<file path="src/rtl/vga_pattern_gen.sv">
// vga_pattern_gen
// Test-pattern pixel source fed by the VGA timing generator. Rebuilds the
// active-area x/y coordinates from vsync and the active strobe, and produces
// a registered 12-bit RGB (4:4:4) pixel for one of four patterns: solid
// colour, colour bars, checkerboard or an animated bouncing box.
//
// Ports:
//   clk_i          pixel clock
//   rst_i          synchronous reset, active-high
//   vs_i           vsync, high during retrace at frame start
//   pixel_enable_i active-area strobe
//   mode_i         pattern select: 0 solid, 1 bars, 2 checker, 3 box
//   fg_color_i     foreground colour {R,G,B}
//   rgb_o          registered pixel colour (black outside active area)
//   pixel_enable_o pixel_enable_i delayed one cycle, aligned with rgb_o
//   x_o, y_o       current active x / y counters
//   frame_cnt_o    frames started since reset (wraps)
//   frame_start_o  one-cycle pulse after the vs_i rising edge
module vga_pattern_gen #(
  parameter int X_W       = 11,
  parameter int Y_W       = 10,
  parameter int BAR_SHIFT = 4,
  parameter int CHK_SHIFT = 3,
  parameter int BOX_SIZE  = 32
) (
  input  logic           clk_i,
  input  logic           rst_i,
  input  logic           vs_i,
  input  logic           pixel_enable_i,
  input  logic [1:0]     mode_i,
  input  logic [11:0]    fg_color_i,
  output logic [11:0]    rgb_o,
  output logic           pixel_enable_o,
  output logic [X_W-1:0] x_o,
  output logic [Y_W-1:0] y_o,
  output logic [7:0]     frame_cnt_o,
  output logic           frame_start_o
);

  localparam logic [1:0] MODE_SOLID = 2'd0;
  localparam logic [1:0] MODE_BARS  = 2'd1;
  localparam logic [1:0] MODE_CHK   = 2'd2;
  localparam logic [1:0] MODE_BOX   = 2'd3;

  localparam logic [X_W:0]   BOX_XW = (X_W+1)'(BOX_SIZE);
  localparam logic [Y_W:0]   BOX_YW = (Y_W+1)'(BOX_SIZE);
  localparam logic [X_W-1:0] X_ONE  = X_W'(1);
  localparam logic [Y_W-1:0] Y_ONE  = Y_W'(1);

  logic           vs_q, pe_q;
  logic [X_W-1:0] x, width_ff, box_x, box_x_nxt;
  logic [Y_W-1:0] y, height_ff, box_y, box_y_nxt;
  logic           dir_left, dir_left_nxt, dir_up, dir_up_nxt;
  logic [1:0]     mode_q;
  logic [11:0]    color_q, pattern;
  logic           frame_start, line_end, in_box;
  logic [2:0]     bar;
  logic [X_W:0]   box_x_end;
  logic [Y_W:0]   box_y_end;

  always_comb begin
    frame_start = vs_i & ~vs_q;
    line_end    = pe_q & ~pixel_enable_i;
    bar         = x[BAR_SHIFT+2:BAR_SHIFT];
    // One extra bit so box_pos + BOX_SIZE never wraps.
    box_x_end   = {1'b0, box_x} + BOX_XW;
    box_y_end   = {1'b0, box_y} + BOX_YW;
    in_box      = (x >= box_x) && ({1'b0, x} < box_x_end) &&
                  (y >= box_y) && ({1'b0, y} < box_y_end);

    pattern = 12'h000;
    case (mode_q)
      MODE_SOLID: pattern = color_q;
      MODE_BARS:  pattern = {{4{bar[2]}}, {4{bar[1]}}, {4{bar[0]}}};
      MODE_CHK:   pattern = (x[CHK_SHIFT] ^ y[CHK_SHIFT]) ? color_q : 12'h000;
      MODE_BOX:   pattern = in_box ? color_q : 12'h000;
      default:    pattern = 12'h000;
    endcase
  end

  // Bounce step, applied once per frame. The box only moves on an axis whose
  // measured extent can actually hold it.
  always_comb begin
    box_x_nxt    = box_x;
    dir_left_nxt = dir_left;
    if ({1'b0, width_ff} > BOX_XW) begin
      if (!dir_left) begin
        if (box_x_end >= {1'b0, width_ff}) begin
          dir_left_nxt = 1'b1;
          box_x_nxt    = box_x - X_ONE;
        end else begin
          box_x_nxt    = box_x + X_ONE;
        end
      end else if (box_x == '0) begin
        dir_left_nxt = 1'b0;
        box_x_nxt    = X_ONE;
      end else begin
        box_x_nxt    = box_x - X_ONE;
      end
    end

    box_y_nxt  = box_y;
    dir_up_nxt = dir_up;
    if ({1'b0, height_ff} > BOX_YW) begin
      if (!dir_up) begin
        if (box_y_end >= {1'b0, height_ff}) begin
          dir_up_nxt = 1'b1;
          box_y_nxt  = box_y - Y_ONE;
        end else begin
          box_y_nxt  = box_y + Y_ONE;
        end
      end else if (box_y == '0) begin
        dir_up_nxt = 1'b0;
        box_y_nxt  = Y_ONE;
      end else begin
        box_y_nxt  = box_y - Y_ONE;
      end
    end
  end

  always_ff @(posedge clk_i) begin
    if (rst_i) begin
      vs_q           <= 1'b0;
      pe_q           <= 1'b0;
      x              <= '0;
      y              <= '0;
      width_ff       <= '0;
      height_ff      <= '0;
      box_x          <= '0;
      box_y          <= '0;
      dir_left       <= 1'b0;
      dir_up         <= 1'b0;
      mode_q         <= 2'd0;
      color_q        <= 12'h000;
      frame_cnt_o    <= 8'd0;
      frame_start_o  <= 1'b0;
      pixel_enable_o <= 1'b0;
      rgb_o          <= 12'h000;
    end else begin
      vs_q           <= vs_i;
      pe_q           <= pixel_enable_i;
      frame_start_o  <= frame_start;
      pixel_enable_o <= pixel_enable_i;
      rgb_o          <= pixel_enable_i ? pattern : 12'h000;

      // Frame start overrides any coincident line end or pixel count.
      if (frame_start) begin
        x           <= '0;
        y           <= '0;
        height_ff   <= y;
        mode_q      <= mode_i;
        color_q     <= fg_color_i;
        frame_cnt_o <= frame_cnt_o + 8'd1;
        box_x       <= box_x_nxt;
        box_y       <= box_y_nxt;
        dir_left    <= dir_left_nxt;
        dir_up      <= dir_up_nxt;
      end else if (pixel_enable_i) begin
        x <= x + X_ONE;
      end else if (line_end) begin
        x        <= '0;
        width_ff <= x;
        y        <= y + Y_ONE;
      end
    end
  end

  assign x_o = x;
  assign y_o = y;

endmodule

</file>
<file path="config.mk">
export PLATFORM = ihp-sg13g2
export DESIGN_NAME = vga_pattern_gen
export DESIGN_NICKNAME = d
export VERILOG_FILES = /design/src/rtl/vga_pattern_gen.sv
export SDC_FILE = /design/constraint.sdc
export NUM_CORES = 1
export LEC_CHECK = 0
export ABC_AREA = 1
export BUFFER_PORTS_ARGS = -buffer_cell sg13g2_buf_2
export CORE_MARGIN = 25
export CORE_UTILIZATION = 65
export DETAILED_ROUTE_END_ITERATION = 16
export HOLD_SLACK_MARGIN = 0.05
export PLACE_DENSITY = 0.88
export SLEW_MARGIN = 10
export SYNTH_ARGS = -nofsm -noshare
export SYNTH_HDL_FRONTEND = slang
export SYNTH_SLANG_ARGS = --single-unit
</file>
<file path="constraint.sdc">
create_clock -name clk_i -period 3.5 [get_ports clk_i]
set_input_delay 0.35 -clock clk_i [delete_from_list [all_inputs] [get_ports clk_i]]
set_output_delay 0.35 -clock clk_i [all_outputs]
set_load 0.01 [all_outputs]
</file>
=== Word-level counts from Yosys, hierarchy flattened ===
Cells that the tools add are included.

* Output and inout port bits: 43
* Register bits after elaboration: 102
* Word-level logic and storage cells: 71
* Input bits: 18

* Equality and inequality tests: 3
* Bitwise operators: 6
* Order comparisons: 8
* Reductions and logical operators: 13
* Add/subtract/negate cells: 9
* Multiplexer cells: 17

{| class="wikitable"
|+ Operators with widths
! cell !! number
|-
| $mux W11 || 5
|-
| $pmux W12 S4 || 1
|-
| $mux W10 || 3
|-
| $mux W12 || 2
|-
| $add A11 B1 Y11 const B || 2
|-
| $add A10 B1 Y10 const B || 2
|-
| $add A11 B6 Y12 const B || 1
|-
| $ge A12 B11 Y1 || 1
|-
| $lt A11 B12 Y1 || 1
|-
| $add A10 B6 Y11 const B || 1
|-
| $ge A11 B10 Y1 || 1
|-
| $ge A11 B11 Y1 || 1
|-
| $gt A11 B6 Y1 const B || 1
|-
| $logic_not A11 Y1 || 1
|-
| $lt A10 B11 Y1 || 1
|-
| $sub A11 B1 Y11 const B || 1
|-
| $ge A10 B10 Y1 || 1
|-
| $gt A10 B6 Y1 const B || 1
|-
| $logic_not A10 Y1 || 1
|-
| $sub A10 B1 Y10 const B || 1
|-
| $add A8 B1 Y8 const B || 1
|-
| $mux W1 || 6
|-
| $reduce_and A2 Y1 || 3
|-
| $eq A2 B2 Y1 const B || 2
|-
| 9 further kinds || 15
|}

=== Logic depth before layout (Yosys ltp) ===
Gate-level depths: netlist (run 1).

* Depth in word-level cells: 7
* Gate-level depth with buffers: 19
* Depth with buffers taken out: 18

=== Least setup slack after synthesis (run 1) ===
OpenSTA, ideal clock, no wires.

* Kind: input to register
* From: input pixel_enable_i
* To: register y[9], in the netlist y_o[9]
* Arrival: 1,300 ps
* Cell stages on the path: 14
* Slack: 2,071 ps
* Library setup time: 130 ps
* Path buffers: 1
* Required time: 3,370 ps
* Cell sequence: buf_4 nor2_2 inv_4 nor2_2 nand2_2 nor2_2 nand2_2 nor2_2 nand2_2 nor2_2 nand2_2 nor2_1 nor2_1 nor3_1

* Cells in the longest elaborated chain, start to end: 3

{| class="wikitable"
|+ Ends and longest elaborated chain
! item !! line !! text
|-
| from (decl) || 29 || <nowiki>input logic pixel_enable_i,</nowiki>
|-
| $not A1 Y1 (no source line) (*) || - ||
|-
| $and A1 B1 Y1 || 63 || <nowiki>line_end = pe_q & ~pixel_enable_i;</nowiki>
|-
| $reduce_and A2 Y1 (no source line) (*) || - ||
|-
| to (signal assigned) || 163 || <nowiki>y <= y + Y_ONE;</nowiki>
|-
| to (decl) || 52 || <nowiki>logic [Y_W-1:0] y, height_ff, box_y, box_y_nxt;</nowiki>
|}

Every way passes the cells marked *; elsewhere a longest branch is shown, timed or not.
A chain may end at the register's enable or synchronous reset.

=== Worst setup path after layout (run 1) ===
* From: register box_x[5]
* To: register box_x[6]

* Cells in the longest elaborated chain, start to end: 4
* Elaborated cells between the ends (all ways): 8
* Those cells by class: add/sub: 3; order compare: 1; mux: 3; reduce/logical: 1

{| class="wikitable"
|+ Ends and longest elaborated chain
! item !! line !! text
|-
| from (decl) || 51 || <nowiki>logic [X_W-1:0] x, width_ff, box_x, box_x_nxt;</nowiki>
|-
| from (signal assigned) || 154 || <nowiki>box_x <= box_x_nxt;</nowiki>
|-
| $add A11 B6 Y12 || 66 || <nowiki>box_x_end = {1'b0, box_x} + BOX_XW;</nowiki>
|-
| $ge A12 B11 Y1 || 88 || <nowiki>if (box_x_end >= {1'b0, width_ff}) begin</nowiki>
|-
| $mux W11 || 88 ||
|-
| $mux W11 (*) || 87 || <nowiki>if (!dir_left) begin</nowiki>
|}

Marked as above.

==> impl_metrics.tcl, run 1 <==
set metrics [dict create \
    layout_min_cycle_time_ns 1.76 \
    cts_tree "done" \
    placed_area_um2 12300 \
    finalSetupViolCount 0 \
    fp.dieH_um 181 \
    whs_ns 0.172 \
    cts.sinks 102 \
    p_leak_nw 307 \
    dp.cells 1000 \
    drv_cap 0 \
    pwr_density_cell_nw_per_um2 198 \
    muxShareOfSynthArea_pct 0 \
    skew_ns 0.00603 \
    ctsHoldBuffers 0 \
    violations "fanout limit" \
    drtIter0Drc 320 \
    grt_pass1_wl_um 33800 \
    post-route-period-util_pct 50.4 \
    fp.dieW_um 181 \
    synthXorXnorAreaFrac_pct 2.98 \
    cts_buffers 17 \
    area_delta_synth_final_pct 14.0 \
    routed_wl_um 21000 \
    cp_data_required_time_ns 3.70 \
    final_antenna_net_count 0 \
    initial_core_util_pct 66.7 \
    critPathArrivalTime_ns 1.97 \
    core_area_um2 16800 \
    diodes 0 \
    wl_metal3_um 8100 \
    place.gp.congestion 0.480 \
    highest_layer "Metal4" \
    finalPower_w 0.00253 \
    wl_metal4_um 896 \
    cp_max_fo 8 \
    hold_path_class "input port to flip-flop" \
    cts-resized-gates 0 \
    clk_pin_slew_ns 0.04 \
    worstMarginPinSlew_ns 0.430 \
    ys_seq_area_share_pct 44.6 \
    wl_per_cell_um 20.5 \
    worst_setup_path_end_kind "flip-flop" \
    synth.distinct_cells 28 \
    clockRootBuffer "buf_4" \
    avgSynthCellArea_um2 13.3 \
    synth_comb_area_leader "simple AND/OR/NAND/NOR gates" \
    final_nets 1037 \
    cts_setup_buffers 0 \
    synth_cells 843 \
    cts_max_level 4 \
    synth_compound_area_share_pct 15.3 \
    drive_gt1_share_pct 12.6 \
    drc 0 \
    std_cell_rows 34 \
    dieArea_um2 32800 \
    taps 0 \
    ir_drop_mv 5.42 \
    yosys_warnings 1 \
    layout_common_cells "158 x nand2_1, 129 x inv_1, 102 x dfrbpq_1, 102 x tiehi, 89 x nor2_1" \
    slew_viol_final 0 \
    hold_viol 0 \
    status "complete, but fails checks" \
    finalNonFillerCells 1027 \
    yosys.area_share.simple_pct 27.2 \
    drv_fanout 1 \
    fin_area_um2 12800 \
    fillCellCount 788 \
    syn_area_um2 11200 \
    relSlewSlack_pct 82.9 \
    io_buffers 60 \
    start_kind "flip-flop" \
    max_freq_mhz 567 \
    rsz0062_at_grt "false" \
    synth-seq-cells 102 \
    grt_pass1_vias 5420 \
    pin_count 61 \
    clock_latency_ns 0.33 \
    dpl.hpwl_um 16600 \
    cts_buffer_depth 2 \
    antenna_found_initial 0 \
    finalSetupTns_ns 0 \
    crit_type "flip-flop to flip-flop" \
    drt-pass1-iter-count 4 \
    metal2Wirelength_um 12000 \
    final_common_cell "nand2_1" \
    grt.overflow.total 0 \
    dr_total_vias 5706 \
    grt_max_degree 17 \
    grt_usage_pct 8.54 \
    avgViaCountPerCell 5.56 \
]
## synth_stat cells
| master | instances | area share (%) |
|---|---|---|
| nand2_1 | 158 | 10 |
| inv_1 | 119 | 5.8 |
| dfrbpq_1 | 102 | 45 |
| nor2_1 | 89 | 5.8 |
| a21oi_1 | 84 | 6.8 |
| o21ai_1 | 67 | 5.4 |
| nand3_1 | 35 | 2.8 |
| nor3_1 | 31 | 2.5 |
| a22oi_1 | 24 | 2.3 |
| nor2_2 | 23 | 2.2 |
| xnor2_1 | 23 | 3.0 |
| buf_1 | 21 | 1.4 |
| nand2_2 | 18 | 1.8 |
| inv_2 | 7 | 0.45 |
| buf_8 | 6 | 1.3 |
| nand4_1 | 5 | 0.49 |
| nor4_1 | 5 | 0.49 |
| a221oi_1 | 4 | 0.52 |
| nand2b_1 | 4 | 0.32 |
| buf_2 | 3 | 0.24 |
| buf_4 | 3 | 0.39 |
| inv_4 | 3 | 0.29 |
| nor2b_1 | 3 | 0.24 |
| a21o_1 | 2 | 0.23 |
| and3_1 | 1 | 0.11 |
| nand3b_1 | 1 | 0.11 |
| nor2b_2 | 1 | 0.11 |
| tiehi | 1 | 0.065 |
## final timing paths
path | from | to | slack (ns) | cells past startpoint
hold / removal | vs_i | vs_q$_SDFF_PP0_ | 0.17 | 3
hold reg to reg | frame_cnt_o[7]$_SDFFE_PP0P_ | frame_cnt_o[7]$_SDFFE_PP0P_ | 0.29 | 1
setup reg to reg | box_x[5]$_SDFFE_PP0P_ | box_x[6]$_SDFFE_PP0P_ | 1.74 | 14
setup / recovery | box_x[5]$_SDFFE_PP0P_ | box_x[6]$_SDFFE_PP0P_ | 1.74 | 14
## through the flow
stage	worst slack, ns	utilization [%]
floorplan	2.07	-
global placement	1.68	73.4
detailed placement	1.63	73.4
CTS	1.74	76.1
global route	1.56	76.1
finish	1.74	76.1
## power breakdown
| part | internal, W | switching (W) |
|---|---|---|
| Combinational | 0.0000828 | 0.000161 |
| Sequential | 0.00162 | 0.0000183 |
| Clock | 0.000354 | 0.000294 |
## layout make-up
class                           count  area (um^2)  share of cell area (%)
Multi-Input combinational cell    578         5100                    39.9
Sequential cell                   102         5000                    39.1
Timing Repair Buffer               89          755                    5.91
Tie cell                          102          740                    5.80
Inverter                          129          731                    5.73
Clock buffer                       17          392                    3.07
Clock inverter                     10         54.4                   0.426
## worst max-delay path, cell delays in order, from the launching register on
cell	delay (ns)
dfrbpq_1	0.26
nand2_2	0.08
inv_2	0.04
nand2_2	0.07
nor2_2	0.12
xnor2_1	0.18
inv_2	0.06
a22oi_1	0.10
nand2_2	0.09
nand2_2	0.07
buf_1	0.18
nand2_1	0.12
nor2_1	0.11
nand2_1	0.07
a21oi_1	0.07
## sequential cells by signal (all words and copies together) (netlist names)
register	count
vs_q	1
pe_q	1
frame_cnt_o	8
color_q	12
frame_start_o	1
x_o	11
mode_q	2
height_ff	10
dir_left	1
box_x	11
dir_up	1
rgb_o	12
box_y	10
width_ff	11
y_o	10
## cells by family after synthesis
group	after synthesis
xor gates and xnor gates	23
DFF	102
and+or+nand+nor	374
other	1
AOI/OAI and AO/OA	181
buffers and inverters	162
## layer usage
| layer | track usage [%] | up-vias |
|---|---|---|
| Metal4 | 0.0671 | 0 |
| Metal3 | 11.8 | 153 |
| Metal1 | - | 3062 |
| Metal2 | 23.6 | 2491 |
| Metal5 | 0 | - |
Note: power is estimated with default switching activity, not from simulation.
==> run 2, diff against run 1 <==
- CORE_UTILIZATION: 65 -> 54
- PLACE_DENSITY: 0.88 -> 0.78
- clock period: 3.5 -> 1.43 ns (I/O delays scaled with it)
==> impl_metrics.tcl, run 2 (synthesis results as in run 1) <==
set metrics [dict create \
    violations "fanout limit, setup timing" \
    drive_gt1_share_pct 19.5 \
    fin_area_um2 14700 \
    layout_min_cycle_time_ns 1.46 \
    wl_per_cell_um 20.3 \
    dr_total_vias 6310 \
    grt_max_degree 17 \
    hold_viol 0 \
    post-route-util_pct 73.2 \
    grt_usage_pct 8.33 \
    cts_buffer_depth 2 \
    drv_cap 0 \
    final_antenna_net_count 0 \
    ir_drop_mv 10.1 \
    drc 0 \
    cts.sinks 102 \
    clk_pin_slew_ns 0.03 \
    grt.overflow.total 0 \
    cp_max_fo 5 \
    finalSetupViolCount 9 \
    hold_path.startpoint "pixel_enable_i" \
    routed_wl_um 23600 \
    path_common_cell "nand2_2" \
    avgViaCountPerCell 5.41 \
    hold_path_class "input port to flip-flop" \
    final_nets 1177 \
    p_leak_nw 425 \
    pwr_density_cell_nw_per_um2 503 \
    worstMarginPinSlew_ns 0.300 \
    dpl.hpwl_um 17800 \
    setup_slack_ns -0.0288 \
    fillCellCount 954 \
    whs_path_depth 5 \
    whs_endpoint "y_o[0]$_SDFFE_PP0P_" \
    cp_cell_sequence "nand3_1, nor2_2, nor2b_2, a22oi_1, nand2_2, nand2_2, nand2_2, o21ai_1, buf_2, inv_4, a21oi_1, a21oi_1" \
    relSlewSlack_pct 88.0 \
    status "complete, but fails checks" \
    std_cell_rows 37 \
    post-route-period-util_pct 102 \
    fp.dieH_um 194 \
    rsz0062_at_grt "true" \
    worst_setup_path_end_kind "flip-flop" \
    layout_common_cells "134 x nand2_1, 131 x buf_1, 121 x inv_1" \
    taps 0 \
    max_stage_delay_ns 0.21 \
    fp.dieW_um 194 \
    drtIter0Drc 351 \
    placed_area_um2 13100 \
    reg2reg_from "box_y[5]$_SDFFE_PP0P_" \
    area_delta_synth_final_pct 31.1 \
    rrSetupSlack_ns -0.03 \
    r2r_cells 12 \
    io_buffers 60 \
    cts_buffers 17 \
    start_kind "flip-flop" \
    grt_pass1_wl_um 36700 \
    pin_count 61 \
    dieArea_um2 37600 \
    place.gp.congestion 0.483 \
    finalSetupTns_ns -0.0818 \
    initial_core_util_pct 55.8 \
    finalNonFillerCells 1167 \
    clockRootBuffer "buf_8" \
    cp_num_buf_inv 2 \
    cts_tree "done" \
    cp_data_required_time_ns 1.60 \
    max_freq_mhz 686 \
    crit_type "flip-flop to flip-flop" \
    skew_ns 0.00927 \
    dp.cells 1097 \
    drv_fanout 1 \
    antenna_found_initial 0 \
    top_regs "color_q: 12 flops, rgb_o: 12 flops" \
    cpLargestDelayFamily "simple AND/OR/NAND/NOR gates" \
    slew_viol_final 0 \
    place_ws_ns -0.0266 \
    drt-pass1-iter-count 4 \
    diodes 0 \
    critPathArrivalTime_ns 1.62 \
    final_common_cell "nand2_1" \
    clock_latency_ns 0.30 \
    core_area_um2 20100 \
    cts_max_level 4 \
    r2r-end "box_y[2]$_SDFFE_PP0P_" \
    grt_pass1_vias 5992 \
    cp_slowest_cell "dfrbpq_2" \
]
[run 2: changes by cell type in the layout (fill, tap and decap cells not counted), sizes merged]
cell / before / now
dlygate4sd3: 0 / 16
buf: 106 / 230
[run 2: stage by stage]
stage               total power, W  hold slack, ns
finish                     0.00738           0.178
global route               0.00762           0.175
CTS                        0.00738           0.108
detailed placement         0.00476           0.301
global placement           0.00475           0.278
floorplan                  0.00451           0.235
[run 2: power breakdown]
part / switching (W) / internal (W)
logic: 0.000464 / 0.000346
clock network: 0.000868 / 0.00169
registers: 0.0000377 / 0.00397
total: 0.00137 / 0.00601
[run 2: timing repair]
| action | in CTS | in global routing |
|---|---|---|
| setup buffers | 8 | 20 |
| resized for setup | 12 | 77 |
| hold buffers | 16 | 0 |
| hold endpoints to repair | 16 | 0 |
| endpoints found under the setup margin | 29 | 44 |
| gates cloned | 0 | 0 |
| pin swaps | 5 | 44 |
[run 2: worst reg2reg max path: stages, from the launching register on]
cell and delay, ns:
dfrbpq_2 0.21, nand3_1 0.14, nor2_2 0.14, nor2b_2 0.07
a22oi_1 0.11, nand2_2 0.08, nand2_2 0.05, nand2_2 0.07
o21ai_1 0.13, buf_2 0.13, inv_4 0.05, a21oi_1 0.07
a21oi_1 0.08
[run 2: worst max-delay path by stage]
stage               slack, ns  depth (start not counted)             startpoint                     to
floorplan                0.07                         16  box_y[0]$_SDFFE_PP0P_  box_y[6]$_SDFFE_PP0P_
global placement         0.02                         15  box_x[6]$_SDFFE_PP0P_  box_x[4]$_SDFFE_PP0P_
detailed placement      -0.03                         14  box_y[5]$_SDFFE_PP0P_  box_y[1]$_SDFFE_PP0P_
CTS                    0.0002                         14  box_y[5]$_SDFFE_PP0P_  box_y[5]$_SDFFE_PP0P_
global route            -0.16                         13  box_y[5]$_SDFFE_PP0P_  box_y[1]$_SDFFE_PP0P_
finish                  -0.03                         12  box_y[5]$_SDFFE_PP0P_  box_y[2]$_SDFFE_PP0P_
[run 2: layout make-up]
type / count / area, um^2 / share of cell area [%]
Timing Repair Buffer: 229 / 2030 / 13.9
Tie cell: 102 / 740 / 5.04
Sequential cell: 102 / 5020 / 34.2
Clock buffer: 17 / 749 / 5.10
Multi-Input combinational cell: 578 / 5330 / 36.3
Inverter: 129 / 757 / 5.15
Clock inverter: 10 / 54.4 / 0.371
[run 2: metal layers]
metal	GRT usage (%)	wire length, um	vias to the layer above
Metal3	12.0	9070	224
Metal1	-	-	3339
Metal5	0	0	-
Metal4	0.0840	1340	0
Metal2	22.5	13200	2747
==> run 3, diff against run 2 <==
- CORE_MARGIN: 25 -> unset
==> impl_metrics.tcl, run 3 (synthesis results as in run 1) <==
set metrics [dict create \
    core_area_um2 20100 \
    cts.sinks 102 \
    grt.overflow.total 0 \
    whs_ns 0.0851 \
    diodes 0 \
    std_cell_rows 37 \
    clock_latency_ns 0.30 \
    pwr_density_cell_nw_per_um2 493 \
    fp.dieH_um 179 \
    setup_slack_ns -0.106 \
    post-route-util_pct 75.6 \
    p_leak_nw 413 \
    post-route-period-util_pct 107 \
    finalNonFillerCells 1219 \
    final_nets 1229 \
    p_clk_share_pct 34.6 \
    power_frac_comb_pct 11.7 \
    critPathArrivalTime_ns 1.70 \
    avgViaCountPerCell 5.60 \
    finalSetupViolCount 23 \
    cts_max_level 4 \
    worst_setup_path_end_kind "flip-flop" \
    rsz0062_at_grt "true" \
    relSlewSlack_pct 86.1 \
    p_seq_share_pct 53.7 \
    wl_metal4_um 2230 \
    initial_core_util_pct 55.8 \
    violations "fanout limit, setup timing" \
    max_freq_mhz 651 \
    grt_pass1_wl_um 37500 \
    antenna_found_initial 0 \
    taps 0 \
    drc 0 \
    routed_wl_um 26800 \
    skew_ns 0.00710 \
    ir_drop_mv 8.78 \
    cts_buffers 17 \
    status "complete, but fails checks" \
    switching_share_pct 19.2 \
    final_antenna_net_count 0 \
    metal2Wirelength_um 15000 \
    dieArea_um2 32000 \
    hold_path_class "input port to flip-flop" \
    dpl.hpwl_um 17800 \
    drt-pass1-iter-count 5 \
    cts_buffer_depth 2 \
    top_regs "color_q: 12 flops, rgb_o: 12 flops" \
    grt_usage_pct 10.0 \
    final_common_cell "buf_1" \
    hold_viol 0 \
    wl_metal3_um 9610 \
    cts_tree "done" \
    grt_pass1_vias 5979 \
    layout_min_cycle_time_ns 1.54 \
    pin_count 61 \
    dr_total_vias 6824 \
    worstMarginPinSlew_ns 0.349 \
    clockRootBuffer "buf_8" \
    dp.cells 1091 \
    slew_viol_final 0 \
    area_delta_synth_final_pct 35.5 \
    clk_pin_slew_ns 0.03 \
    p_switching_w 0.00144 \
    drv_fanout 1 \
    place.gp.congestion 0.496 \
    finalPower_w 0.00748 \
    drv_cap 0 \
    drtIter0Drc 516 \
    drive_gt1_share_pct 20.7 \
    cp_max_fo 5 \
    start_kind "flip-flop" \
    layout_common_cells "177 x buf_1, 129 x nand2_1, 117 x inv_1" \
    grt_max_degree 17 \
    fp.dieW_um 179 \
    internal-power_w 0.00604 \
    crit_type "flip-flop to flip-flop" \
    finalSetupTns_ns -1.29 \
    io_buffers 60 \
    wl_per_cell_um 22.0 \
    cp_data_required_time_ns 1.60 \
]
## run 3: cell types whose count changed in the layout (fill, tap and decap cells not counted), sizes merged
cell	before	now
buf	230	283
dlygate4sd3	16	15
## run 3: critical path, cell delays in order, from the launching register on
cell	delay, ns
dfrbpq_2	0.19
nand2_2	0.07
inv_2	0.04
nand2_2	0.08
xnor2_1	0.12
buf_2	0.11
inv_1	0.03
a22oi_1	0.09
nand2_2	0.07
nand2_1	0.05
nand2_2	0.07
nand2_2	0.09
buf_2	0.10
nand3_1	0.09
nor2_1	0.09
nor2_1	0.05
nor2_1	0.06
## run 3: what timing repair did
| item | 4_1_cts | 5_1_grt |
|---|---|---|
| endpoints found under the hold margin | 15 | 0 |
| setup endpoints to repair | 24 | 39 |
| gates resized for setup | 28 | 81 |
| setup buffers | 24 | 66 |
| pin swaps | 28 | 46 |
| hold buffers | 15 | 0 |
## run 3: cell type report
type / count / area [um^2]
multi-input cells: 578 / 5390
flip-flops and latches: 102 / 5030
fillers: 860 / 4900
repair buffers: 281 / 2450
inverters: 129 / 760
clock buffers: 17 / 749
tie cells: 102 / 740
clock inverters: 10 / 54.4
## run 3: power by group through the flow
stage | logic [W] | registers, W | clock network, W
6_report | 0.000876 | 0.00401 | 0.00259
4_1_cts | 0.000789 | 0.00401 | 0.00259
2_1_floorplan | 0.000473 | 0.00404 | 0
3_3_place_gp | 0.000683 | 0.00404 | 0
3_5_place_dp | 0.000704 | 0.00404 | 0
5_1_grt | 0.000965 | 0.00402 | 0.00272
## run 3: final timing paths
path                               start                           to  slack (ns)  depth (start not counted)
max                box_x[5]$_SDFFE_PP0P_        box_x[9]$_SDFFE_PP0P_       -0.11                         16
min                        fg_color_i[3]      color_q[3]$_SDFFE_PP0P_        0.09                          3
max reg2reg        box_x[5]$_SDFFE_PP0P_        box_x[9]$_SDFFE_PP0P_       -0.11                         16
min reg2reg  frame_cnt_o[7]$_SDFFE_PP0P_  frame_cnt_o[7]$_SDFFE_PP0P_        0.30                          1
## run 3: layer usage
metal   track usage, %  vias up  part of all wire (%)
Metal2            27.7     3025                    56
Metal1               -     3457                     -
Metal3            13.7      342                    36
Metal4           0.281        0                   8.3
Metal5               0        -                     0
## run 3: metrics by stage
step | setup WS [ns] | area [um^2]
floorplan | 0.0677 | 11900
global placement | -0.00162 | 13100
detailed placement | -0.0516 | 13100
CTS | -0.0690 | 14400
global route | -0.227 | 15200
finish | -0.106 | 15200
